==> src/rtl/rng_readout.sv <==
`default_nettype none
// ============================================================================
//  Module   : rng_readout
//  Brief    : Captures RNG words on in_valid rising edges into a small FIFO
//             and shows the head word one SEG_W-bit segment at a time.
//  Revision : 1.0
// ============================================================================
module rng_readout #(
    parameter  int DATA_W = 512,
    parameter  int SEG_W  = 8,
    parameter  int DEPTH  = 4,
    localparam int NSEG   = DATA_W / SEG_W,
    localparam int IW     = (NSEG > 1) ? $clog2(NSEG) : 1,
    localparam int CW     = $clog2(DEPTH + 1)
) (
    input  logic              clk,
    input  logic              rst_n,
    input  logic              in_valid,
    input  logic [DATA_W-1:0] in_data,
    input  logic              next_seg,
    input  logic              clear_ovf,
    output logic [SEG_W-1:0]  out_seg,
    output logic [IW-1:0]     seg_idx,
    output logic              word_avail,
    output logic [CW-1:0]     count,
    output logic              full,
    output logic              overflow
);

    localparam int              PW          = $clog2(DEPTH);
    localparam logic [0:0]      c_st_empty  = 1'b0;
    localparam logic [0:0]      c_st_show   = 1'b1;
    localparam logic [CW-1:0]   c_depth     = CW'(DEPTH);
    localparam logic [CW-1:0]   c_one       = CW'(1);
    localparam logic [IW-1:0]   c_last_seg  = IW'(NSEG - 1);

    generate
        if ((DATA_W % SEG_W) != 0) begin : g_chk_seg
            $error("rng_readout: DATA_W must be an integer multiple of SEG_W");
        end
        if ((DEPTH < 2) || ((DEPTH & (DEPTH - 1)) != 0)) begin : g_chk_depth
            $error("rng_readout: DEPTH must be a power of two and >= 2");
        end
    endgenerate

    logic [0:0]        r_state;
    logic [0:0]        w_state_nxt;
    logic              r_valid_q;
    logic [PW-1:0]     r_wr_ptr;
    logic [PW-1:0]     r_rd_ptr;
    logic [CW-1:0]     r_count;
    logic [CW-1:0]     w_count_nxt;
    logic              r_full;
    logic              r_avail;
    logic              r_ovf;
    logic [IW-1:0]     r_seg_idx;
    logic [SEG_W-1:0]  r_out_seg;
    logic [DATA_W-1:0] r_mem [DEPTH];

    logic              w_capture;
    logic              w_show;
    logic              w_adv;
    logic              w_pop;
    logic              w_push;
    logic              w_drop;
    logic [DATA_W-1:0] w_head;
    logic [SEG_W-1:0]  w_segs [NSEG];

    // One capture per 0->1 of in_valid; the edge register starts at 0 so a
    // level already high at reset release still produces a capture.
    assign w_capture = in_valid & ~r_valid_q;
    assign w_head    = r_mem[r_rd_ptr];

    generate
        for (genvar gi = 0; gi < NSEG; gi++) begin : g_seg
            assign w_segs[gi] = w_head[gi*SEG_W +: SEG_W];
        end
    endgenerate

    // ---------------- FSM: state register ----------------
    always_ff @(posedge clk or negedge rst_n) begin
        if (!rst_n) begin
            r_state <= c_st_empty;
        end else begin
            r_state <= w_state_nxt;
        end
    end

    // ---------------- FSM: next-state logic ----------------
    always_comb begin
        w_state_nxt = r_state;
        case (r_state)
            c_st_empty: if (w_push) w_state_nxt = c_st_show;
            c_st_show:  if (w_pop && !w_push && (r_count == c_one)) w_state_nxt = c_st_empty;
            default:    w_state_nxt = c_st_empty;
        endcase
    end

    // ---------------- FSM: output / control decode ----------------
    always_comb begin
        w_show = (r_state == c_st_show);
        w_adv  = w_show & next_seg;
        w_pop  = w_adv & (r_seg_idx == c_last_seg);
        // A pop in the same cycle frees a slot, so a full FIFO still accepts.
        w_push = w_capture & (~r_full | w_pop);
        w_drop = w_capture & r_full & ~w_pop;
    end

    always_comb begin
        w_count_nxt = r_count;
        case ({w_push, w_pop})
            2'b10:   w_count_nxt = r_count + c_one;
            2'b01:   w_count_nxt = r_count - c_one;
            default: w_count_nxt = r_count;
        endcase
    end

    always_ff @(posedge clk or negedge rst_n) begin
        if (!rst_n) begin
            r_valid_q <= 1'b0;
            r_wr_ptr  <= '0;
            r_rd_ptr  <= '0;
            r_count   <= '0;
            r_full    <= 1'b0;
            r_avail   <= 1'b0;
            r_ovf     <= 1'b0;
            r_seg_idx <= '0;
            r_out_seg <= '0;
        end else begin
            r_valid_q <= in_valid;
            r_count   <= w_count_nxt;
            r_full    <= (w_count_nxt == c_depth);
            r_avail   <= (w_count_nxt != '0);
            if (w_push) r_wr_ptr <= r_wr_ptr + PW'(1);
            if (w_pop)  r_rd_ptr <= r_rd_ptr + PW'(1);
            if (w_pop) begin
                r_seg_idx <= '0;
            end else if (w_adv) begin
                r_seg_idx <= r_seg_idx + IW'(1);
            end
            // A drop in the same cycle as clear_ovf wins.
            if (w_drop) begin
                r_ovf <= 1'b1;
            end else if (clear_ovf) begin
                r_ovf <= 1'b0;
            end
            r_out_seg <= w_show ? w_segs[r_seg_idx] : '0;
        end
    end

    // Storage is deliberately left unreset; the pointers define validity.
    always_ff @(posedge clk) begin
        if (w_push) r_mem[r_wr_ptr] <= in_data;
    end

    assign out_seg    = r_out_seg;
    assign seg_idx    = r_seg_idx;
    assign word_avail = r_avail;
    assign count      = r_count;
    assign full       = r_full;
    assign overflow   = r_ovf;

endmodule
`default_nettype wire

==> config.mk <==
export PLATFORM = ihp-sg13g2
export DESIGN_NAME = rng_readout
export DESIGN_NICKNAME = d
export VERILOG_FILES = /design/src/rtl/rng_readout.sv
export SDC_FILE = /design/constraint.sdc
export NUM_CORES = 2
export LEC_CHECK = 0
export BUFFER_PORTS_ARGS = -buffer_cell sg13g2_buf_2
export CAP_MARGIN = 30
export CORE_ASPECT_RATIO = 0.5
export CORE_MARGIN = 25
export CORE_UTILIZATION = 31
export DETAILED_ROUTE_END_ITERATION = 12
export GPL_ROUTABILITY_DRIVEN = 0
export PLACE_DENSITY = 0.57
export SYNTH_ARGS = -nofsm -noshare
export SYNTH_HDL_FRONTEND = slang
export SYNTH_SLANG_ARGS = --single-unit
==> constraint.sdc <==
create_clock -name clk -period 2 [get_ports clk]
set_clock_uncertainty 0.05 [all_clocks]
set_input_delay 0.1 -clock clk [delete_from_list [all_inputs] [get_ports clk]]
set_output_delay 0.1 -clock clk [all_outputs]
set_load 0.03 [all_outputs]
==> PnR_summary.wiki <==
{| class="wikitable"
! Metric !! Value
|-
| Cell class contributing the biggest share of worst-path delay || buffers and inverters
|-
| Critical path depth || 12
|-
| Largest net degree at the start of global routing || 9
|-
| Pins over their fanout limit || 1
|-
| Filler cell count || 32800
|-
| Number of buffers and inverters on the critical path || 6
|-
| Synth warn || 1
|-
| DIE AREA || 0.657 mm^2
|-
| WL per Instance || 43.3 um
|-
| Number of vias after detailed routing || 59800
|-
| Post-route DRC || 0
|-
| H-tree depth || 6
|-
| Worst Hold Path Cells || 3
|-
| Number of DRC violations after detailed-routing iteration 0 || 2784
|-
| Outcome || complete, but fails checks
|-
| Final core area utilization || 40.2%
|-
| Startpoint of the worst-slack reg-to-reg timing path || r_rd_ptr[1]
|-
| Worst IR Drop VDD || 0.0176 V
|-
| Post-placement cell area || 0.203 mm^2
|-
| Top_reg_cell synth || dfrbpq_1
|-
| Leading cell types by count after synthesis || mux2_1 (2291), dfrbpq_1 (2074), buf_1 (561)
|-
| Mean instance size in the synthesized netlist || 27.5 um^2
|-
| Number of distinct library cells after synthesis || 36
|-
| Via count of the first global-routing pass || 66700
|-
| Final layout net count || 10600
|-
| Ratio of final minimum period to clock period || 104%
|-
| Clock-pin slew reported for the worst setup and hold paths after clock tree synthesis || 0.03 ns
|-
| Slowest cell delay on critical path || 0.27 ns
|-
| Max-cap check violation count || 0
|-
| Gr usage total || 8.24%
|-
| Nature of the critical path startpoint || register
|-
| Final setup violation count || 7
|-
| Final routed wirelength across all metal layers || 437000 um
|-
| Total power after layout || 183000 uW
|-
| Initial standard-cell utilization of the core || 31.2%
|-
| Cell types with the largest area share after synthesis || dfrbpq_1 (57%), mux2_1 (23%), mux4_1 (8.6%)
|-
| Setup Crit Path Kind || reg -> reg
|-
| Average vias per placed instance || 5.93
|-
| Fraction of layout instances using a drive strength above 1 || 17.6%
|-
| Unrepaired setup endpoints after global routing || yes
|-
| Register bit total from synthesis || 2074
|-
| Core area || 0.571 mm^2
|-
| Cell count after synthesis || 6473
|-
| Total number of tap cells || 0
|-
| Synth-to-layout area growth || 28.9%
|-
| Number of buffers created by CTS || 333
|-
| Sort of element at the end of the critical path || register
|-
| Die extent in x || 1120 um
|-
| Clock sink count || 2074
|-
| Aggregate global routing overflow || 0
|-
| Number of nets still failing antenna checks after routing || 0
|-
| Endpoint of the worst hold-timing path || r_mem[0][264]
|-
| # rows || 141
|-
| Critical Path Slowest Stage Cell || mux4_1
|-
| Number of endpoints with negative hold slack in the final report || 0
|-
| Endpoint required time on the critical path || 2.26 ns
|-
| Max Transition Viols Final || 0
|-
| Worst setup slack for register-to-register paths || -0.09 ns
|-
| Sequence of cells on the critical path || buf_8, buf_2, buf_16, buf_8, buf_1, mux4_1, mux2_1, a221oi_1, o21ai_1, buf_4, o21ai_1, a21oi_1
|-
| Clock latency on the worst-skew pair || 0.44 ns
|-
| Most repeated cell in the gate-level netlist after synthesis || mux2_1
|-
| Worst setup slack before clock tree synthesis || -0.432 ns
|-
| Post-route minimum period || 2.09 ns
|-
| Crit-path max FO || 8
|-
| HPWL reported at the end of detailed placement || 348000 um
|-
| Buffers on Ports || 536
|-
| Class of the tightest hold or removal check || in -> reg
|-
| Cell taking the most area after synthesis || dfrbpq_1
|-
| Worst path arrival time || 2.35 ns
|-
| Origin of the worst min-delay path || in_data[264]
|-
| P_leak || 23.4 uW
|-
| Proportion of synthesized chip area in sequential cells || 57.1%
|-
| Achievable clock frequency || 479 MHz
|-
| Number of top-level pins || 537
|-
| Initial antenna violation count || 91
|-
| FF-to-FF path depth || 12
|-
| Capture point of the worst reg-to-reg path || out_seg[3]
|-
| Worst path setup slack after routing || -0.0869 ns
|-
| Least-Margin Pin Slew || 0.477 ns
|-
| Power density over the cells || 797 mW/mm^2
|-
| Worst rel slew slack || 81.0%
|-
| Clock root cell || buf_16
|-
| Final instance area || 0.229 mm^2
|-
| Sum Neg Setup Slack || -0.379 ns
|-
| Die height || 586 um
|-
| Number of iterations in the first detailed-routing pass || 5
|-
| Area share of the largest cell type after synthesis || 57.1%
|-
| Wire length of the first global-routing pass || 604000 um
|-
| Syn Std Cell Area || 0.178 mm^2
|-
| Longest Clk Path Bufs || 4
|-
| Clock tree from TritonCTS || done
|-
| Failing checks || fanout limit, setup timing
|}
[layout make-up]
class,instances,area [um^2],share of cell area [%]
Clock buffer,362,16400,7.16
Timing Repair Buffer,2171,32200,14.1
Sequential cell,2074,102000,44.3
Antenna cell,14,76.2,0.0332
Inverter,10,54.4,0.0237
Multi-Input combinational cell,3406,64200,28.0
Tie cell,2048,14900,6.48
[report_power, final]
part | internal [uW] | total (uW) | switching, uW
sequential | 84500 | 91600 | 7130
clock | 26300 | 39700 | 13400
combinational | 30000 | 51500 | 21500
total | 141000 | 183000 | 42000
[sequential cells by signal (all words and copies together), names as in the netlist]
register	cells
seg_idx	6
overflow	1
r_wr_ptr	2
count	3
r_rd_ptr	2
full	1
r_state	1
r_mem	2048
r_valid_q	1
out_seg	8
word_avail	1
[worst max path at each step]
stage / slack, ns / end / start
floorplan: 0.30 / r_mem[1][228] / seg_idx[1]
global placement: -0.49 / out_seg[2] / seg_idx[1]
detailed placement: -0.43 / out_seg[4] / seg_idx[1]
CTS: -0.09 / out_seg[2] / r_rd_ptr[0]
global route: -0.20 / out_seg[0] / r_rd_ptr[0]
finish: -0.09 / out_seg[3] / r_rd_ptr[1]
[worst reg2reg max path, stage delays in order (launching register included)]
cell      delay (ns)
dfrbpq_2        0.20
buf_8           0.11
buf_2           0.14
buf_16          0.11
buf_8           0.10
buf_1           0.12
mux4_1          0.27
mux2_1          0.16
a221oi_1        0.27
o21ai_1         0.20
buf_4           0.13
o21ai_1         0.05
a21oi_1         0.08
[cell families after synthesis]
group	synth area share (%)
xor+xnor	0.106
compound gates	2.08
buf+inv	6.98
simple gates	1.83
other cells	0.00408
mux	31.9
flops	57.1
[per-layer routing]
| layer | vias up | track usage [%] | share of wire, % | wire length [um] |
|---|---|---|---|---|
| Metal5 | - | 0.0187 | 0.11 | 482 |
| Metal4 | 28 | 0.0104 | 1.2 | 5130 |
| Metal3 | 693 | 13.0 | 43 | 186000 |
| Metal2 | 28300 | 20.6 | 56 | 245000 |
| Metal1 | 30700 | - | - | - |
[placed cells by master, fill, tap and decap left out, types with 3 or more instances in the layout]
| cell type | netlist | final |
|---|---|---|
| mux2_1 | 2291 | 2289 |
| dfrbpq_1 | 2074 | 2071 |
| tiehi | 1 | 2048 |
| buf_2 | 87 | 758 |
| dlygate4sd3_1 | 0 | 518 |
| buf_16 | 39 | 470 |
| mux4_1 | 401 | 401 |
| buf_8 | 161 | 292 |
| buf_1 | 561 | 284 |
| buf_4 | 134 | 211 |
| a22oi_1 | 195 | 195 |
| nand2_1 | 110 | 108 |
| nand4_1 | 76 | 76 |
| o21ai_1 | 49 | 49 |
| a221oi_1 | 46 | 46 |
| nand3_1 | 44 | 44 |
| a21oi_1 | 40 | 34 |
| nor2_1 | 35 | 33 |
| nand2b_1 | 20 | 19 |
| and2_1 | 17 | 16 |
| antennanp | 0 | 14 |
| nor2b_1 | 18 | 13 |
| inv_1 | 10 | 10 |
| xnor2_1 | 10 | 10 |
| nor3_2 | 2 | 9 |
| a21oi_2 | 1 | 7 |
| nor3_1 | 13 | 6 |
| a21o_1 | 8 | 6 |
| nor2_2 | 3 | 5 |
| nor2b_2 | 0 | 5 |
| and3_1 | 6 | 5 |
| and4_1 | 4 | 4 |
| or2_1 | 4 | 4 |
| nand3b_1 | 3 | 3 |
| nand2_2 | 1 | 3 |
| xor2_1 | 3 | 3 |
| dfrbpq_2 | 0 | 3 |
[repair_timing]
item | CTS | global route
setup endpoints to repair | 18 | 1370
pin swaps | 46 | 28
setup buffers | 41 | 11
hold endpoints to repair | 2068 | 0
hold buffers | 518 | 0
resized for setup | 108 | 50
[per-stage QoR]
step,hold slack (ns),instances
after detailed placement,0.155,9143
final,0.198,10100
after CTS,0.00660,10100
after global placement,0.155,9141
after global routing,0.00816,10100
after floorplan,0.0822,8520
No activity file was read; power rests on OpenSTA's default activity.
